The PDK used here is ASAP7 with modified .lib files: the timing, capacitance and power values were changed, while the .lef, .gds and wire RC files are unchanged. All results below are for the modified .lib, and differ from what the original PDK gives.

==> config.mk <==
export PLATFORM = asap7
export DESIGN_NAME = contador_accion
export DESIGN_NICKNAME = d
export VERILOG_FILES = /design/src/rtl/contador_pkg.sv /design/src/rtl/sumador_mod16.sv /design/src/rtl/contador_accion.sv
export SDC_FILE = /design/constraint.sdc
export NUM_CORES = 1
export LEC_CHECK = 0
export ABC_AREA = 1
export BC_NLDM_LIB_FILES = /design/modified/asap7sc7p5t_AO_RVT_FF_nldm_211120.lib /design/modified/asap7sc7p5t_INVBUF_RVT_FF_nldm_220122.lib /design/modified/asap7sc7p5t_OA_RVT_FF_nldm_211120.lib /design/modified/asap7sc7p5t_SIMPLE_RVT_FF_nldm_211120.lib /design/modified/asap7sc7p5t_SEQ_RVT_FF_nldm_220123.lib
export BUFFER_PORTS_ARGS = -buffer_cell BUFx2_ASAP7_75t_R
export CORE_AREA = 1 1 5.1 5.3
export CORNER = BC
export CTS_CLUSTER_DIAMETER = 10
export DETAILED_ROUTE_END_ITERATION = 10
export DIE_AREA = 0 0 6.1 6.3
export PLACE_DENSITY = 0.68
export SLEW_MARGIN = 20
export SYNTH_ARGS = -nofsm -noshare
export SYNTH_HDL_FRONTEND = slang
export SYNTH_SLANG_ARGS = --single-unit
==> constraint.sdc <==
# times in ps, capacitances in fF
create_clock -name CLK -period 340 [get_ports CLK]
set_input_delay 17 -clock CLK [delete_from_list [all_inputs] [get_ports CLK]]
set_output_delay 17 -clock CLK [all_outputs]
set_load 0.5 [all_outputs]
==> src/rtl/contador_pkg.sv <==
// Shared constants for the contador_accion counter slice.
// Latency: none (declarations only).
// Backpressure: not applicable.
//
// Contents: mode encodings for MODO and the fixed counter width.
package contador_pkg;

   localparam int WIDTH = 4;

   localparam logic [1:0] MODO_UP1  = 2'b00;
   localparam logic [1:0] MODO_DN1  = 2'b01;
   localparam logic [1:0] MODO_UP3  = 2'b10;
   localparam logic [1:0] MODO_LOAD = 2'b11;

endpackage

==> src/rtl/sumador_mod16.sv <==
// Combinational mod-16 add of a 4-bit operand and a small signed step.
// Latency: 0 cycles (pure combinational).
// Backpressure: none; result is valid whenever the inputs are.
//
// Ports:
//   a     - 4-bit unsigned operand (current count)
//   step  - 5-bit two's-complement step (+1, -1, +STEP3, or 0)
//   res   - {flag, sum[3:0]}; flag is the carry for positive steps and the
//           borrow for negative steps
import contador_pkg::*;

module sumador_mod16 (
   input  logic              [WIDTH-1:0] a,
   input  logic signed       [WIDTH:0]   step,
   output logic              [WIDTH:0]   res
);

   // The unwrapped result stays inside -1..18, so with a zero-extended operand
   // bit 4 is set both on overflow past 15 and on going below 0. That lets one
   // 5-bit adder report carry and borrow through the same bit.
   assign res = {1'b0, a} + $unsigned(step);

endmodule

==> src/rtl/contador_accion.sv <==
// Mode-driven 4-bit counter producing the next count and a one-cycle wrap flag.
// Latency: 1 cycle from sampled inputs to Q / S_OUT / LOAD_ACK.
// Backpressure: none; ENB low holds the count and clears the pulse outputs.
//
// Ports:
//   CLK, RESET - clock and synchronous active-high reset
//   ENB        - count/load enable
//   MODO       - 00 up 1, 01 down 1, 10 up STEP3, 11 parallel load of D
//   D          - parallel load value
//   Q          - registered count
//   S_OUT      - registered wrap flag, one cycle per wrap
//   LOAD_ACK   - registered one-cycle pulse per accepted load
import contador_pkg::*;

module contador_accion #(
   parameter int WIDTH = contador_pkg::WIDTH,
   parameter int STEP3 = 3
) (
   input  logic             CLK,
   input  logic             RESET,
   input  logic             ENB,
   input  logic [1:0]       MODO,
   input  logic [WIDTH-1:0] D,
   output logic [WIDTH-1:0] Q,
   output logic             S_OUT,
   output logic             LOAD_ACK
);

   logic signed [WIDTH:0] step;
   logic        [WIDTH:0] suma;

   // Step selection for the single shared adder; the load mode does not use it.
   always_comb begin
      step = '0;
      case (MODO)
         MODO_UP1: step = (WIDTH+1)'(1);
         MODO_DN1: step = -(WIDTH+1)'(1);
         MODO_UP3: step = (WIDTH+1)'(STEP3);
         default:  step = '0;
      endcase
   end

   sumador_mod16 u_sumador (
      .a    (Q),
      .step (step),
      .res  (suma)
   );

   always_ff @(posedge CLK) begin
      if (RESET) begin
         Q        <= '0;
         S_OUT    <= 1'b0;
         LOAD_ACK <= 1'b0;
      end else if (!ENB) begin
         // Hold the count; a wrap that would have happened this cycle is dropped.
         S_OUT    <= 1'b0;
         LOAD_ACK <= 1'b0;
      end else if (MODO == MODO_LOAD) begin
         Q        <= D;
         S_OUT    <= 1'b0;
         LOAD_ACK <= 1'b1;
      end else begin
         Q        <= suma[WIDTH-1:0];
         S_OUT    <= suma[WIDTH];
         LOAD_ACK <= 1'b0;
      end
   end

endmodule

==> asap7_excerpts/config.mk <==
# Excerpt of asap7/config.mk
# A value set with ?= is a default, which the design's own settings replace.
export DONT_USE_CELLS          = *x1p*_ASAP7* *xp*_ASAP7*
export DONT_USE_CELLS          += SDF* ICG*
export PLACE_DENSITY ?= 0.60
export MIN_ROUTING_LAYER       ?= M2
export MIN_CLK_ROUTING_LAYER   ?= M4
export MAX_ROUTING_LAYER       ?= M7
==> asap7_excerpts/tech.lef <==
# Excerpt of asap7/lef/asap7_tech_1x_201209.lef
LAYER M1
  TYPE ROUTING ;
  DIRECTION VERTICAL ;
  PITCH 0.036 ;
  WIDTH 0.018 ;
END M1
LAYER M2
  TYPE ROUTING ;
  DIRECTION HORIZONTAL ;
  WIDTH 0.018 ;
  PITCH 0.045 0.036 ;
END M2
LAYER M3
  TYPE ROUTING ;
  DIRECTION VERTICAL ;
  PITCH 0.036 ;
  WIDTH 0.018 ;
END M3
LAYER M4
  TYPE ROUTING ;
  DIRECTION HORIZONTAL ;
  PITCH 0.048 ;
  WIDTH 0.024 ;
END M4
LAYER M5
  TYPE ROUTING ;
  DIRECTION VERTICAL ;
  PITCH 0.048 ;
  WIDTH 0.024 ;
END M5
LAYER M6
  TYPE ROUTING ;
  DIRECTION HORIZONTAL ;
  PITCH 0.064 ;
  WIDTH 0.032 ;
END M6
LAYER M7
  TYPE ROUTING ;
  DIRECTION VERTICAL ;
  PITCH 0.064 ;
  WIDTH 0.032 ;
  TYPE ROUTING ;
  DIRECTION VERTICAL ;
END M7
# Excerpt of asap7/lef/asap7sc7p5t_28_R_1x_220121a.lef
SITE asap7sc7p5t
  CLASS CORE ;
  SIZE 0.054 BY 0.270 ;
END asap7sc7p5t
==> asap7_excerpts/setRC.tcl <==
# Excerpt of asap7/setRC.tcl
# Resistance in kohm and capacitance in fF, per um of wire. Final timing uses extracted values instead.
set_layer_rc -layer M2 -resistance 4.62311E-02 -capacitance 1.84542E-01
set_layer_rc -layer M3 -resistance 3.63251E-02 -capacitance 1.53955E-01
set_layer_rc -layer M4 -resistance 2.03083E-02 -capacitance 1.89434E-01
set_layer_rc -layer M5 -resistance 1.93005E-02 -capacitance 1.71593E-01
set_layer_rc -layer M6 -resistance 1.18619E-02 -capacitance 1.76146E-01
set_layer_rc -layer M7 -resistance 1.25311E-02 -capacitance 1.47030E-01
set_wire_rc -signal -resistance 3.23151E-02 -capacitance 1.73323E-01
set_wire_rc -clock -resistance 5.13971E-02 -capacitance 1.44549E-01
==> asap7_excerpts/modified/cells.lib <==
/* modified .lib (not the original values) */
/* An excerpt, not the whole library; the values are the modified ones that the flow read. Cells:
   for some kinds of gate, the type with the most instances after synthesis (run 1). Some cells of
   the worst setup path after synthesis (run 1) are included. Delay tables are given for some arcs
   of that path, cut to the rows and columns near its slews and loads. Where several tables fit an
   arc's edges, the slowest sets its delay; tables that set no delay on this path are left out. The
   other tables are samples, cut to their first index points. All files have the units and
   conditions of the first. Other cells, attributes and tables are omitted. */
/* /design/modified/asap7sc7p5t_AO_RVT_FF_nldm_211120.lib (modified) */
library (asap7sc7p5t_AO_RVT_FF_nldm_211120) {
  delay_model : table_lookup;
  capacitive_load_unit (1,ff);
  leakage_power_unit : "1pW";
  time_unit : "1ps";
  voltage_unit : "1V";
  nom_voltage : 0.77;
  lu_table_template (delay_template_7x7_x1) {
    variable_1 : input_net_transition;
    variable_2 : total_output_net_capacitance;
  }
  power_lut_template (power_template_7x7_x1) {
    variable_1 : input_transition_time;
    variable_2 : total_output_net_capacitance;
  }
  cell (AO21x1_ASAP7_75t_R) {
    area : 0.08748;
    pin (Y) {
      direction : output;
      function : "(A1 * A2) + (B)";
      timing () {
        related_pin : "A1";
        timing_sense : positive_unate;
        timing_type : combinational;
        cell_fall (delay_template_7x7_x1) {
          index_1 ("5, 10");
          index_2 ("0.72, 1.44, 2.88");
          values ( \
            "14.8274, 17.0987, 21.0331", \
            "16.3796, 18.6496, 22.589" \
          );
        }
      }
    }
    pin (A1) {
      direction : input;
      capacitance : 0.527007;
    }
    pin (A2) {
      direction : input;
      capacitance : 0.539047;
    }
    pin (B) {
      direction : input;
      capacitance : 0.539294;
    }
  }
  cell (AOI21x1_ASAP7_75t_R) {
    area : 0.11664;
    leakage_power () {
      value : 127.652;
    }
    pin (Y) {
      direction : output;
      function : "(!A1 * !B) + (!A2 * !B)";
      timing () {
        related_pin : "B";
        timing_sense : negative_unate;
        timing_type : combinational;
        when : "(A1 * !A2)";
        cell_rise (delay_template_7x7_x1) {
          index_1 ("10, 20, 40");
          index_2 ("2.88, 5.76");
          values ( \
            "15.2869, 22.9582", \
            "18.5971, 26.303", \
            "24.0202, 32.9357" \
          );
        }
      }
      internal_power () {
        related_pin : "B";
        when : "(!A1 * !A2)";
        rise_power (power_template_7x7_x1) {
          index_1 ("5, 10");
          index_2 ("0.36, 0.72");
          values ( \
            "0.643104, 0.652572", \
            "0.632281, 0.637534" \
          );
        }
      }
    }
    pin (A1) {
      direction : input;
      capacitance : 1.05382;
    }
    pin (A2) {
      direction : input;
      capacitance : 0.926304;
    }
    pin (B) {
      direction : input;
      capacitance : 1.05538;
    }
  }
}
/* /design/modified/asap7sc7p5t_INVBUF_RVT_FF_nldm_220122.lib (modified) */
library (asap7sc7p5t_INVBUF_RVT_FF_nldm_211120) {
  lu_table_template (delay_template_7x7_x1) {
    variable_1 : input_net_transition;
    variable_2 : total_output_net_capacitance;
  }
  cell (BUFx6f_ASAP7_75t_R) {
    area : 0.1458;
    leakage_power () {
      value : 576.655;
    }
    pin (Y) {
      direction : output;
      function : "A";
      timing () {
        related_pin : "A";
        timing_sense : positive_unate;
        timing_type : combinational;
        cell_rise (delay_template_7x7_x1) {
          index_1 ("5, 10");
          index_2 ("2.88, 5.76, 11.52");
          values ( \
            "8.94368, 10.3026, 12.6526", \
            "10.2042, 11.5562, 13.8858" \
          );
        }
      }
    }
    pin (A) {
      direction : input;
      capacitance : 1.17318;
    }
  }
  cell (INVx1_ASAP7_75t_R) {
    area : 0.04374;
    leakage_power () {
      value : 51.8598;
    }
    pin (Y) {
      direction : output;
      function : "!A";
      timing () {
        related_pin : "A";
        timing_sense : negative_unate;
        timing_type : combinational;
        cell_rise (delay_template_7x7_x1) {
          index_1 ("5, 10, 20");
          index_2 ("0.72, 1.44");
          values ( \
            "5.25102, 7.24765", \
            "6.74533, 8.94786", \
            "8.86007, 11.7857" \
          );
        }
      }
    }
    pin (A) {
      direction : input;
      capacitance : 0.683716;
    }
  }
}
/* /design/modified/asap7sc7p5t_OA_RVT_FF_nldm_211120.lib (modified) */
library (asap7sc7p5t_OA_RVT_FF_nldm_211120) {
  lu_table_template (delay_template_7x7_x1) {
    variable_1 : input_net_transition;
    variable_2 : total_output_net_capacitance;
  }
  cell (OAI21x1_ASAP7_75t_R) {
    area : 0.11664;
    leakage_power () {
      value : 125.457;
    }
    pin (Y) {
      direction : output;
      function : "(!A1 * !A2) + (!B)";
      timing () {
        related_pin : "A1";
        timing_sense : negative_unate;
        timing_type : combinational;
        cell_rise (delay_template_7x7_x1) {
          index_1 ("5, 10");
          index_2 ("0.72, 1.44");
          values ( \
            "9.14892, 11.448", \
            "10.9554, 13.2185" \
          );
        }
      }
    }
    pin (A1) {
      direction : input;
      capacitance : 0.978976;
    }
    pin (A2) {
      direction : input;
      capacitance : 0.852347;
    }
    pin (B) {
      direction : input;
      capacitance : 1.08932;
    }
  }
}
/* /design/modified/asap7sc7p5t_SIMPLE_RVT_FF_nldm_211120.lib (modified) */
library (asap7sc7p5t_SIMPLE_RVT_FF_nldm_250407) {
  lu_table_template (delay_template_7x7) {
    variable_1 : input_net_transition;
    variable_2 : total_output_net_capacitance;
  }
  power_lut_template (power_template_7x7) {
    variable_1 : input_transition_time;
    variable_2 : total_output_net_capacitance;
  }
  cell (AND2x6_ASAP7_75t_R) {
    area : 0.17496;
    cell_leakage_power : 429.555;
    leakage_power () {
      value : 429.555;
    }
    pin (Y) {
      direction : output;
      function : "(A * B)";
      timing () {
        related_pin : "A";
        timing_sense : positive_unate;
        timing_type : combinational;
        cell_rise (delay_template_7x7) {
          index_1 ("5, 10, 20");
          index_2 ("5.76, 11.52, 23.04");
          values ( \
            "11.5797, 13.7251, 17.421", \
            "12.2166, 14.3648, 18.0661", \
            "13.4193, 15.566, 19.2702" \
          );
        }
      }
    }
    pin (A) {
      direction : input;
      capacitance : 0.936265;
    }
    pin (B) {
      direction : input;
      capacitance : 0.902119;
    }
  }
  cell (FAx1_ASAP7_75t_R) {
    area : 0.20412;
    cell_leakage_power : 212.328;
    leakage_power () {
      value : 212.328;
    }
    pin (CON) {
      direction : output;
      function : "(!A * !B) + (!A * !CI) + (!B * !CI)";
      timing () {
        related_pin : "CI";
        timing_sense : negative_unate;
        timing_type : combinational;
        when : "(A * !B)";
        cell_fall (delay_template_7x7) {
          index_1 ("10, 20, 40");
          index_2 ("2.88, 5.76");
          values ( \
            "14.3916, 22.2851", \
            "16.4148, 24.3347", \
            "20.4138, 28.4617" \
          );
        }
      }
    }
    pin (SN) {
      direction : output;
      function : "(A * B * !CI) + (A * !B * CI) + (!A * B * CI) + (!A * !B * !CI)";
    }
    pin (A) {
      direction : input;
      capacitance : 1.83895;
    }
    pin (B) {
      direction : input;
      capacitance : 2.01778;
    }
    pin (CI) {
      direction : input;
      capacitance : 1.48616;
    }
  }
  cell (NAND2x1_ASAP7_75t_R) {
    area : 0.08748;
    cell_leakage_power : 191.32;
    leakage_power () {
      value : 191.32;
    }
    pin (Y) {
      direction : output;
      function : "(!A) + (!B)";
      timing () {
        related_pin : "A";
        timing_sense : negative_unate;
        timing_type : combinational;
        cell_rise (delay_template_7x7) {
          index_1 ("5, 10");
          index_2 ("0.72, 1.44");
          values ( \
            "6.66925, 8.39119", \
            "8.07882, 9.81105" \
          );
        }
      }
    }
    pin (A) {
      direction : input;
      capacitance : 1.02503;
    }
    pin (B) {
      direction : input;
      capacitance : 1.02652;
    }
  }
  cell (NOR2x1_ASAP7_75t_R) {
    area : 0.08748;
    cell_leakage_power : 59.176;
    leakage_power () {
      value : 59.176;
    }
    pin (Y) {
      direction : output;
      function : "(!A * !B)";
      timing () {
        related_pin : "A";
        timing_sense : negative_unate;
        timing_type : combinational;
        cell_rise (delay_template_7x7) {
          index_1 ("5, 10, 20");
          index_2 ("0.72, 1.44");
          values ( \
            "5.4229, 6.93272", \
            "6.39697, 7.95498", \
            "7.65188, 9.50947" \
          );
        }
      }
      internal_power () {
        related_pin : "B";
        rise_power (power_template_7x7) {
          index_1 ("5, 10, 20");
          index_2 ("0.72, 1.44, 2.88");
          values ( \
            "0.990721, 1.01362, 1.03203", \
            "0.965265, 0.984252, 1.00927", \
            "0.960767, 0.970401, 0.986359" \
          );
        }
      }
    }
    pin (A) {
      direction : input;
      capacitance : 1.18749;
    }
    pin (B) {
      direction : input;
      capacitance : 1.20357;
    }
  }
  cell (XNOR2x2_ASAP7_75t_R) {
    area : 0.16038;
    pin (Y) {
      direction : output;
      function : "(A * B) + (!A * !B)";
      timing () {
        related_pin : "B";
        timing_sense : negative_unate;
        timing_type : combinational;
        when : "!A";
        cell_fall (delay_template_7x7) {
          index_1 ("5, 10");
          index_2 ("1.44, 2.88");
          values ( \
            "16.9464, 18.7367", \
            "17.7745, 19.5613" \
          );
        }
      }
    }
    pin (A) {
      direction : input;
      capacitance : 1.23375;
    }
    pin (B) {
      direction : input;
      capacitance : 1.15635;
    }
  }
  cell (XOR2x2_ASAP7_75t_R) {
    area : 0.16038;
    cell_leakage_power : 211.345;
    leakage_power () {
      value : 211.345;
    }
    pin (Y) {
      direction : output;
      function : "(A * !B) + (!A * B)";
    }
    pin (A) {
      direction : input;
      capacitance : 1.13524;
    }
    pin (B) {
      direction : input;
      capacitance : 1.23318;
    }
  }
}
/* /design/modified/asap7sc7p5t_SEQ_RVT_FF_nldm_220123.lib (modified) */
library (asap7sc7p5t_SEQ_RVT_FF_nldm_220123) {
  lu_table_template (delay_template_7x7) {
    variable_1 : input_net_transition;
    variable_2 : total_output_net_capacitance;
  }
  power_lut_template (passive_power_template_7x1) {
    variable_1 : input_transition_time;
  }
  cell (DFFHQNx1_ASAP7_75t_R) {
    area : 0.2916;
    leakage_power () {
      value : 194.4;
    }
    pin (QN) {
      direction : output;
      function : "IQN";
      timing () {
        related_pin : "CLK";
        timing_sense : non_unate;
        timing_type : rising_edge;
        cell_fall (delay_template_7x7) {
          index_1 ("5, 10");
          index_2 ("1.44, 2.88");
          values ( \
            "33.2838, 38.6559", \
            "34.7049, 40.0784" \
          );
        }
      }
    }
    pin (CLK) {
      direction : input;
      capacitance : 0.53245;
      internal_power () {
        when : "(!D * !QN)";
        fall_power (passive_power_template_7x1) {
          index_1 ("5, 10");
          values ( \
            "1.2336, 1.22364" \
          );
        }
      }
    }
    pin (D) {
      direction : input;
      capacitance : 0.633777;
    }
    ff (IQN,IQNN) {
      clocked_on : "CLK";
      next_state : "!D";
    }
  }
}
The following results are with the modified .lib, not the original.
# After elaboration in Yosys (flattened, before gate mapping)

Cells that the tools add are included.

$add $sub $neg: 1
Muxes and demuxes: 3
Shift operators: 0
Div/mod/pow operators: 0
Order comparisons: 0
Eq/ne operators: 3
Bitwise gates (word level): 1
Multiply operators: 0
Reduce and logical (&&, ||, !) cells: 3

Operator list:

| kind                                                                   | number |
|---|---|
| 5-bit case mux with 3 select lines                                     | 1 |
| 4-bit by 5-bit adder with 5-bit output                                 | 1 |
| 2-bit equality test (second input constant)                            | 2 |
| 4-bit two-way mux                                                      | 1 |
| 3-bit OR reduction                                                     | 1 |
| 2-bit by 1-bit equality test with 1-bit output (second input constant) | 1 |
| 2-bit zero test                                                        | 1 |
| 2-bit OR reduction                                                     | 1 |
| 1-bit two-way mux                                                      | 1 |
| 1-bit inverter                                                         | 1 |

Memory bits (read-only): 0
Memories: 0
Logic and storage cells: 14
Memory bits (writable): 0
Bits in latches: 0
Input bits: 9
Bits in registers: 6

# Longest topological paths before layout

Gate-level depths: netlist (run 1).

Depth in word-level cells: 4
Mapped depth: 7

# Hierarchy

Synthesis (run 1) repeated with hierarchy kept, for this count alone.

Cell total of the unflattened synthesis: 60
Area total of the unflattened synthesis: 7.130 um2

By module, submodules not included:

| module          | times used | cells an instance | area each (um2) |
|---|---|---|---|
| contador_accion | 1          | 43                | 5.161 |
| sumador_mod16   | 1          | 17                | 1.968 |

# Worst setup path after synthesis (run 1)

Ideal clock, no wire load.

Path kind: reg2reg
From: reg Q[0]
To: reg Q[2]
Setup slack: 191.5 ps
Arrival: 134.2 ps
Cell stages (with the launch flop): 7
Path through: DFFHQNx1 AOI21x1 FAx1 XOR2x2 XNOR2x2 AO21x1 AOI21x1

Longest elaborated chain between the ends: 2

Ends and longest elaborated chain:

| item                                   | line                  | text |
|---|---|---|
| from (decl)                            | contador_accion.sv:24 | `output logic [WIDTH-1:0] Q,` |
| from (signal assigned)                 | contador_accion.sv:63 | `Q <= suma[WIDTH-1:0];` |
| 4-bit by 5-bit adder with 5-bit output | sumador_mod16.sv:21   | `assign res = {1'b0, a} + $unsigned(step);` |
| 4-bit two-way mux                      | contador_accion.sv:58 | `end else if (MODO == MODO_LOAD) begin` |

No other way between the ends.
A chain may end at the register's enable or synchronous reset.

# Final worst setup path (run 1)

Ends and elaborated chain as after synthesis.

# The excerpt's cells in the synthesized netlist (run 1)

Cells by type:

| library cell                 | number | area (um2) |
|---|---|---|
| INVx1                        | 11     | 0.481 |
| DFFHQNx1                     | 6      | 1.750 |
| NOR2x1                       | 6      | 0.525 |
| AOI21x1                      | 5      | 0.583 |
| OAI21x1                      | 4      | 0.467 |
| AO21x1                       | 4      | 0.350 |
| XOR2x2                       | 3      | 0.481 |
| NAND2x1                      | 3      | 0.262 |
| FAx1                         | 1      | 0.204 |
| AND2x6                       | 1      | 0.175 |
| XNOR2x2                      | 1      | 0.160 |
| BUFx6f                       | 1      | 0.146 |
| types not in the excerpt (9) | 9      | 0.948 |
| all cells                    | 55     | 6.532 |

# Slew, load and delay along the worst setup path after synthesis (run 1)

Ideal clock, no wire load.

Path kind: reg2reg
Launch clock arrival: 0.0 ps

Arcs:

| library cell | pins    | edge in and out | slew at the input (ps) | load capacitance (fF) | arc delay (ps) |
|---|---|---|---|---|---|
| DFFHQNx1     | CLK->QN | rise->fall      | 0.0                    | 2.28                  | 35.0 |
| AOI21x1      | B->Y    | fall->rise      | 20.1                   | 3.72                  | 20.9 |
| FAx1         | CI->CON | rise->fall      | 29.7                   | 2.90                  | 18.4 |
| XOR2x2       | B->Y    | fall->rise      | 26.3                   | 1.16                  | 20.2 |
| XNOR2x2      | B->Y    | rise->fall      | 5.9                    | 0.52                  | 16.0 |
| AO21x1       | A1->Y   | fall->fall      | 4.5                    | 0.93                  | 15.3 |
| AOI21x1      | A2->Y   | fall->rise      | 8.5                    | 0.63                  | 8.5 |

Arrival: 134.2 ps
Data required time: 325.7 ps
Setup slack: 191.5 ps

The following results are with the modified .lib, not the original.
==> summary.md, run 1 <==
| Metric | Value |
|---|---|
| Status | completed |
| CTS Buffer Depth | 2 |
| Worst-margin pin slew | 36.90 ps |
| IO Port Bufs | 14 |
| Post-CTS setup buffer count | 0 |
| Worst EP required | 351 ps |
| Core ar. | 16.40 sq um |
| Cells after Synth | 55 |
| Critical path type | flip-flop to flip-flop |
| Num CTS Buffers | 3 |
| Fin Setup TNS | 0 ps |
| FFs w/ async S/R, synth | 0 |
| RSZ-0062 raised after global routing | no |
| Largest cells by area after synthesis | DFFHQNx1 (27%), AOI21x1 (8.9%), NOR2x1 (8.0%) |
| Fillers | 107 |
| Grt total ovfl | 0 |
| Final setup fails | 0 |
| DRT Pass-1 Iters | 2 |
| IO Pins | 15 |
| Crit Path Max Fanout | 4 |
| DRC | 0 |
| CP Capture Type | flip-flop |
| Setup crit start kind | flip-flop |
| Resized cells post-CTS | 0 |
| Post-CTS Hold Buffers | 0 |
| Distinct cells, synth | 21 |
| Hold WS | 3.514 ps |
| Routed WL | 107 um |
| HPWL Detailed | 93.90 um |
| Top FF cell, synth | DFFHQNx1 |
| Setup WS post-layout | 189.6 ps |
| YS warnings | 1 |
| Max-slew headroom | 0.8847 |
| Vias in the first global route | 486 |
| Dpl ws | 187.3 ps |
| Hold Crit Class | primary input to flip-flop |
| Area fraction of the dominant cell type after synthesis | 0.2679 |
| Sequential area share after synthesis | 0.2679 |
| Synth top cells by count | INVx1 (11), DFFHQNx1 (6), NOR2x1 (6), AOI21x1 (5) |
| Maxcap violations | 0 |
| Row count | 15 |
| Mapped Nets | 65 |
| Max-slew violation count | 0 |
| Final ANT Viol Nets | 0 |
| Most common cell in the netlist | INVx1 |
| H-tree depth | 1 |
| Largest net degree at the start of global routing | 7 |
| FMAX | 6651 MHz |
| Drt initial violations | 6 |
| Max IR drop VDD | 2615 uV |
| Die span in y | 6.300 um |
| Share of cells above drive strength 1 | 0.3623 |
| Synthesized flop and latch total | 6 |
| Post-Syn Area per Cell | 0.1188 sq um |
| Via count | 460 |
| Die width | 6.100 um |
| All-Layer GR Usage | 0.04003 |
| Fin crit share | 0.4422 |
| Syn Std Cell Area | 6.532 sq um |
| Hold Violations, Final | 0 |
| CTS Root Cell | BUFx2 |
| Power Dens Cells | 13110 mW/mm^2 |
| Clock Skew | 0.8764 ps |
| Sink Count | 6 |
| Final GP Congestion | 0.4856 |
| Final min period | 150.4 ps |
| First-pass GRT wire length | 188 um |
| Final non-filler cell total | 99 |
| Vias/cell | 4.646 |
| Leak Pwr | 7.581 nW |
| CTS tree | built |
| Clk Latency, worst-skew pair | 21 ps |
| Synth area leader | DFFHQNx1 |
| Worst-path clk slew | 8 ps |
| Post-Place Cell Area | 8.121 sq um |
| DR WL/cell | 1.081 um |
| Nets | 81 |
| Area grow syn2layout | 27.68% |
| CP arrival | 161 ps |
| Starting Density | 0.3982 |
| # placed instances | 96 |
| Die ar. | 38.43 sq um |
| Post-route cell area | 8.340 sq um |
| Ant diodes | 0 |
[through the flow]
step | utilization | power [W]
2_1_floorplan | - | 0.00008322
6_report | 0.5084 | 0.0001093
3_3_place_gp | 0.4951 | 0.00008811
5_1_grt | 0.5084 | 0.0001123
4_1_cts | 0.5084 | 0.0001098
3_5_place_dp | 0.4951 | 0.00008824
[layout by cell type, fill, tap and decap left out]
| master | synthesis | final |
|---|---|---|
| DFFHQNx1 | 6 | 6 |
| AO32x1 | 1 | 1 |
| AND2x2 | 1 | 1 |
| AND4x1 | 1 | 1 |
| OA211x2 | 1 | 1 |
| AND2x6 | 1 | 1 |
| XNOR2x2 | 1 | 1 |
| AO21x1 | 4 | 4 |
| FAx1 | 1 | 1 |
| NOR2x1 | 6 | 6 |
| XOR2x1 | 1 | 1 |
| AOI21x1 | 5 | 5 |
| BUFx2 | 1 | 17 |
| OAI21x1 | 4 | 4 |
| INVx1 | 11 | 11 |
| AND3x1 | 1 | 1 |
| OA21x2 | 1 | 1 |
| NAND2x1 | 3 | 3 |
| XOR2x2 | 3 | 3 |
[kinds of logic (layout without fill, tap and decap cells)]
kind of cell	count (synthesis)	after routing	share of synthesized area
adders and majority gates	1	1	0.03125
and+or+nand+nor	13	13	0.1897
xor gates and xnor gates	5	5	0.1250
AOI/OAI and AO/OA	16	16	0.2656
buffers and inverters	14	28	0.1205
DFF	6	6	0.2679
[path summary, 6_finish.rpt]
kind | cells after the start | slack [ps] | endpoint | startpoint
worst max-delay path | 6 | 190 | Q[2] | Q[0]
worst min-delay path | 2 | 4 | Q[2] | RESET
worst max register to register | 6 | 190 | Q[2] | Q[0]
worst min register to register | 2 | 47 | Q[0] | Q[0]
[final cells by class]
type	instances	area, sq um	area share
Multi-Input combinational cell	35	3.995	0.4790
Tap cell	30	0.8748	0.1049
Sequential cell	6	1.750	0.2098
Timing Repair Buffer	14	1.021	0.1224
Inverter	11	0.4811	0.05769
Clock buffer	3	0.2187	0.02622
[state kept, by name, summed over array words and instances (netlist names)]
name	count
S_OUT	1
Q	4
LOAD_ACK	1
[power breakdown]
| group | total [W] | switching, W | internal, W | leakage, nW |
|---|---|---|---|---|
| Sequential | 0.0000521 | 0.00000204 | 0.0000500 | 1.25 |
| Combinational | 0.0000350 | 0.0000134 | 0.0000215 | 6.04 |
| Clock | 0.0000223 | 0.00000965 | 0.0000126 | 0.288 |
| Total | 0.000109 | 0.0000251 | 0.0000842 | 7.58 |
[critical path, stage by stage, from the launching register on]
cell      delay, ps
DFFHQNx1         38
AOI21x1          22
FAx1             19
XOR2x2           20
XNOR2x2          16
AO21x1           16
AOI21x1           9
[layer usage]
| metal | track usage | routed length, um | vias to the layer above |
|---|---|---|---|
| M7 | 0 | 0 | - |
| M6 | 0 | 0 | 0 |
| M5 | 0.01197 | 2 | 0 |
| M4 | 0.03555 | 13 | 10 |
| M3 | 0.07323 | 49 | 28 |
| M2 | 0.07803 | 41 | 224 |
| M1 | - | - | 198 |
Note: power is estimated with default switching activity, not from simulation.
==> run 2: changes to the inputs <==
==> constraint.sdc (replaced) <==
# times in ps, capacitances in fF
create_clock -name CLK -period 140 [get_ports CLK]
set_input_delay 7 -clock CLK [delete_from_list [all_inputs] [get_ports CLK]]
set_output_delay 7 -clock CLK [all_outputs]
set_load 0.5 [all_outputs]
The following results are with the modified .lib, not the original.
==> summary.md, run 2 (same netlist as run 1, synthesis figures left out) <==
| Metric | Value |
|---|---|
| Hold Crit Depth | 3 (+1) |
| Fillers | 91 (-15%) |
| FMAX | 7408 MHz (+11%) |
| Share of cells above drive strength 1 | 0.4286 (+0.06625) |
| CTS Root Cell | BUFx2 |
| CP arrival | 147 ps (-14 ps) |
| Post-Place Cell Area | 8.646 sq um (+6.5%) |
| Storage cell area | 1.750 sq um (unchanged) |
| Crit Path Max Fanout | 2 (-2) |
| Hold Violations, Final | 0 (unchanged) |
| Die width | 6.100 um (unchanged) |
| DR WL/cell | 1.009 um (-6.6%) |
| Final GP Congestion | 0.4947 (+1.9%) |
| Final ANT Viol Nets | 0 (unchanged) |
| DRT Pass-1 Iters | 4 (+2) |
| Fin crit share | 0.9641 (+0.5219) |
| Hold Crit Class | primary input to flip-flop |
| Most frequent cells in the layout | BUFx2 (19), INVx1 (11), DFFHQNx1 (6), NOR2x1 (6), BUFx3 (6) |
| Area grow syn2layout | 37.94% |
| Nets | 89 (+9.9%) |
| Row count | 15 (unchanged) |
| Critical path type | flip-flop to flip-flop |
| Hold WS | 1.700 ps (-1.814 ps) |
| Vias in the first global route | 510 (+4.9%) |
| CTS Buffer Depth | 2 (unchanged) |
| Maxcap violations | 0 (unchanged) |
| Die ar. | 38.43 sq um (unchanged) |
| Final setup fails | 0 (unchanged) |
| Num CTS Buffers | 3 (unchanged) |
| Fin Setup TNS | 0 ps (unchanged) |
| DRC | 0 (unchanged) |
| M2 WL | 40 um (-2.4%) |
| Largest registers | Q (4), LOAD_ACK (1), S_OUT (1) |
| Starting Density | 0.3982 (unchanged) |
| Grt total ovfl | 0 (unchanged) |
| Max IR drop VDD | 6415 uV (+150%) |
| Power Dens Cells | 30740 mW/mm^2 (+130%) |
| Footprint of the multi-input gates | 3.995 sq um (unchanged) |
| Leak Pwr | 8.909 nW (+18%) |
| Largest net degree at the start of global routing | 7 (unchanged) |
| H-tree depth | 1 (unchanged) |
| Top reg by flops | Q |
| CP Capture Type | flip-flop |
| Post-route cell area | 9.010 sq um (+8.0%) |
| Most common cell after layout, fill and taps aside | BUFx2 |
| Setup crit start kind | flip-flop |
| Max-slew violation count | 0 (unchanged) |
| Max FFs per register | 4 (unchanged) |
| Status | completed |
| CTS tree | built |
| Via count | 487 (+5.9%) |
| Max-slew headroom | 0.8846 (about the same) |
| Sink Count | 6 (unchanged) |
| Core ar. | 16.40 sq um (unchanged) |
| WL M3 | 48 um (-2.0%) |
| All-Layer GR Usage | 0.04253 (+0.002502) |
| Routed WL | 108 um (+0.93%) |
| Die span in y | 6.300 um (unchanged) |
| Drt initial violations | 5 (-1) |
| WL M4 | 14 um (+7.7%) |
| First-pass GRT wire length | 196 um (+4.3%) |
| IO Pins | 15 (unchanged) |
| Vias/cell | 4.551 (-2.0%) |
| Power, Total | 0.0002770 W (+150%) |
| Clk Latency, worst-skew pair | 21 ps (about the same) |
| Clock Skew | 1.141 ps (+0.2651 ps) |
| Final min period | 135.0 ps (-15.38 ps) |
| Worst-margin pin slew | 36.93 ps (+0.02615 ps) |
| Resized cells post-CTS | 0 (unchanged) |
| HPWL Detailed | 94.40 um (+0.53%) |
| Worst-path clk slew | 8 ps (about the same) |
| Ant diodes | 0 (unchanged) |
| IO Port Bufs | 14 (unchanged) |
| Worst EP required | 152 ps (-198 ps) |
| RSZ-0062 raised after global routing | no |
| R2R depth | 6 (unchanged) |
[run 2: cell count changes in the layout (fill, tap and decap cells not counted)]
cell | before | now
BUFx2 | 17 | 19
BUFx3 | 0 | 6
[run 2: what timing repair did]
item                                   in CTS  in global routing
endpoints found under the hold margin       5                  0
setup buffers                               0                  0
hold buffers                                2                  0
[run 2: power by group]
group          internal (W)  switching [W]
sequential         0.000121     0.00000444
clock             0.0000306      0.0000241
combinational     0.0000615      0.0000348
total              0.000214      0.0000634
[run 2: cell type report]
| cell class | count | share of cell area |
|---|---|---|
| sequential | 6 | 0.1942 |
| inverter | 11 | 0.05340 |
| timing repair buffer | 22 | 0.1877 |
| tap | 30 | 0.09709 |
| clock buffer | 3 | 0.02427 |
| multi-input combinational | 35 | 0.4434 |
[run 2: path summary, 6_finish.rpt]
path / start / end / slack (ps)
setup / recovery: Q[0] / Q[2] / 5
hold / removal: RESET / Q[3] / 2
setup reg to reg: Q[0] / Q[2] / 5
hold reg to reg: Q[0] / Q[0] / 54
[run 2: metal layers]
metal	track usage	vias to the layer above	part of all wire
M7	0	-	0
M6	0	0	0
M5	0.02720	0	0.046
M4	0.03096	11	0.13
M3	0.06998	26	0.44
M2	0.08522	236	0.37
M1	-	214	-
[run 2: critical path: stages (launching register included)]
cell      delay [ps]
DFFHQNx1          36
AOI21x1           16
FAx1              14
XOR2x2            19
XNOR2x2           16
AO21x1            15
AOI21x1            9
[run 2: stage by stage]
step	instances	utilization	setup WS [ps]
2_1_floorplan	55	-	-8.530
3_3_place_gp	102	0.5271	4.059
3_5_place_dp	102	0.5271	1.392
4_1_cts	107	0.5493	5.262
5_1_grt	107	0.5493	1.513
6_report	107	0.5493	5.019
==> run 3: changes to the inputs <==
--- a/config.mk
+++ b/config.mk
@@ -11,9 +11,11 @@
 export CORE_AREA = 1 1 5.1 5.3
 export CORNER = BC
 export CTS_CLUSTER_DIAMETER = 10
+export CTS_CLUSTER_SIZE = 16
 export DETAILED_ROUTE_END_ITERATION = 10
 export DIE_AREA = 0 0 6.1 6.3
 export PLACE_DENSITY = 0.68
+export REMOVE_ABC_BUFFERS = 1
 export SLEW_MARGIN = 20
 export SYNTH_ARGS = -nofsm -noshare
 export SYNTH_HDL_FRONTEND = slang
The following results are with the modified .lib, not the original.
==> summary.md, run 3 (same netlist as run 1, synthesis figures left out) <==
| Metric | Value |
|---|---|
| Status | completed |
| All-Layer GR Usage | 0.04197 (-0.0005612) |
| CP Launch Point | Q[0] |
| Storage cell area | 1.750 sq um (unchanged) |
| DRT Pass-1 Iters | 1 (-3) |
| Num CTS Buffers | 3 (unchanged) |
| Net Sw Power | 0.00006272 W (-1.1%) |
| Hold Crit Depth | 3 (unchanged) |
| Die width | 6.100 um (unchanged) |
| RR Endpoint | Q[2] |
| Resized cells post-CTS | 0 (unchanged) |
| Final GP Congestion | 0.4881 (-1.3%) |
| Core ar. | 16.40 sq um (unchanged) |
| Max IR drop VDD | 5844 uV (-8.9%) |
| Vias/cell | 4.692 (+3.1%) |
| Row count | 15 (unchanged) |
| Internal cell power | 0.0002137 W (about the same) |
| Max-slew violation count | 0 (unchanged) |
| Seq pwr share | 0.456 (+0.002) |
| Final setup fails | 0 (unchanged) |
| Reg2Reg Setup Slack | 4 ps (about the same) |
| Clk Latency, worst-skew pair | 21 ps (about the same) |
| Fillers | 100 (+9.9%) |
| Nets | 89 (unchanged) |
| Footprint of the multi-input gates | 3.995 sq um (unchanged) |
| Fin Setup TNS | 0 ps (unchanged) |
| Clock power share | 0.194 (-0.004) |
| Worst EP required | 151 ps (about the same) |
| Via count | 502 (+3.1%) |
| Critical path type | flip-flop to flip-flop |
| Largest net degree at the start of global routing | 7 (unchanged) |
| Final ANT Viol Nets | 0 (unchanged) |
| Ant diodes | 0 (unchanged) |
| R2R depth | 6 (unchanged) |
| Sink Count | 6 (unchanged) |
| Top reg by flops | Q |
| Most frequent cells in the layout | BUFx2 (19), INVx1 (11), DFFHQNx1 (6), NOR2x1 (6), BUFx3 (6) |
| Grt total ovfl | 0 (unchanged) |
| CTS Root Cell | BUFx2 |
| CP Capture Type | flip-flop |
| HPWL Detailed | 98.20 um (+4.0%) |
| Most common cell after layout, fill and taps aside | BUFx2 |
| Hold Crit Class | primary input to flip-flop |
| FMAX | 7378 MHz (-0.41%) |
| Hold Violations, Final | 0 (unchanged) |
| RSZ-0062 raised after global routing | yes |
| Drt initial violations | 0 (-5) |
| Origin of the worst min-delay path | RESET |
| Post-CTS setup buffer count | 0 (unchanged) |
| Crit Path Max Fanout | 2 (unchanged) |
| Maxcap violations | 0 (unchanged) |
| Die span in y | 6.300 um (unchanged) |
| Max FFs per register | 4 (unchanged) |
| R2R Path Start | Q[0] |
| Min-Delay Endpoint | Q[2] |
| IO Pins | 15 (unchanged) |
| Comb pwr share | 0.350 (+0.002) |
| Vias in the first global route | 530 (+3.9%) |
| Area grow syn2layout | 37.94% (unchanged) |
| Worst-path clk slew | 7 ps (about the same) |
| IO Port Bufs | 14 (unchanged) |
| Power Dens Cells | 30680 mW/mm^2 (-0.19%) |
| Max-slew headroom | 0.8833 (-0.001340) |
| First-pass GRT wire length | 193 um (-1.5%) |
| Share of cells above drive strength 1 | 0.4286 (unchanged) |
| DR WL/cell | 1.037 um (+2.8%) |
| Sw frac | 0.2269 (-0.001969) |
| Starting Density | 0.3982 (unchanged) |
| Largest registers | Q (4), LOAD_ACK (1), S_OUT (1) |
| Final min period | 135.5 ps (+0.5504 ps) |
| CTS tree | built |
| Die ar. | 38.43 sq um (unchanged) |
| CP arrival | 147 ps (about the same) |
| DRC | 0 (unchanged) |
| CTS Buffer Depth | 2 (unchanged) |
| Fin crit share | 0.9681 (+0.003931) |
| Clock Skew | 0.6729 ps (-0.4686 ps) |
| Setup crit start kind | flip-flop |
| Power, Total | 0.0002764 W (-0.19%) |
| Worst-margin pin slew | 37.36 ps (+0.4289 ps) |
| H-tree depth | 1 (unchanged) |
| Leak Pwr | 8.910 nW (about the same) |
| Routed WL | 111 um (+2.8%) |
-- run 3: cell counts in the layout (fill, tap and decap cells not counted) --
Identical to the previous run, type by type.
-- run 3: how the worst max path moves through the flow --
stage / end / slack (ps) / cells past startpoint
floorplan: Q[2] / -9 / 6
global placement: Q[2] / 4 / 6
detailed placement: Q[2] / 0.9 / 6
CTS: Q[2] / 4 / 6
global route: Q[2] / -0.1 / 6
finish: Q[2] / 4 / 6
-- run 3: final cells by class --
cell class                      instances  area share
Sequential cell                         6      0.1942
Timing Repair Buffer                   22      0.1877
Clock buffer                            3     0.02427
Multi-Input combinational cell         35      0.4434
Tap cell                               30     0.09709
Inverter                               11     0.05340
-- run 3: timing repair --
action | CTS | global route
endpoints found under the hold margin | 5 | 0
hold buffers | 2 | 0
endpoints found under the setup margin | 0 | 1
-- run 3: per-stage QoR --
stage,cell area [sq um],hold slack (ps),utilization,setup WS [ps],std cells
CTS,9.010,2.305,0.5493,3.517,107
global route,9.010,2.503,0.5493,-0.1099,107
finish,9.010,2.919,0.5493,4.469,107
global placement,8.646,15.94,0.5271,4.119,102
detailed placement,8.646,16.11,0.5271,0.9057,102
floorplan,6.226,2.530,-,-8.529,52
-- run 3: power groups by stage --
stage | registers (W) | logic [W] | clock network, W
final | 0.000126 | 0.0000967 | 0.0000537
after global routing | 0.000126 | 0.000101 | 0.0000583
after CTS | 0.000126 | 0.0000975 | 0.0000552
after detailed placement | 0.000128 | 0.0000961 | 0
after global placement | 0.000128 | 0.0000956 | 0
after floorplan | 0.000128 | 0.0000686 | 0
-- run 3: worst max-delay path, cell delays in order, from the launching register on --
cell	delay (ps)
DFFHQNx1	36
AOI21x1	17
FAx1	13
XOR2x2	19
XNOR2x2	16
AO21x1	16
AOI21x1	8
-- run 3: routing by layer --
layer | wire length [um] | track usage | part of all wire
M2 | 38 | 0.07099 | 0.34
M7 | 0 | 0 | 0
M5 | 4 | 0.02394 | 0.036
M6 | 0 | 0 | 0
M3 | 53 | 0.07893 | 0.48
M4 | 14 | 0.03440 | 0.13
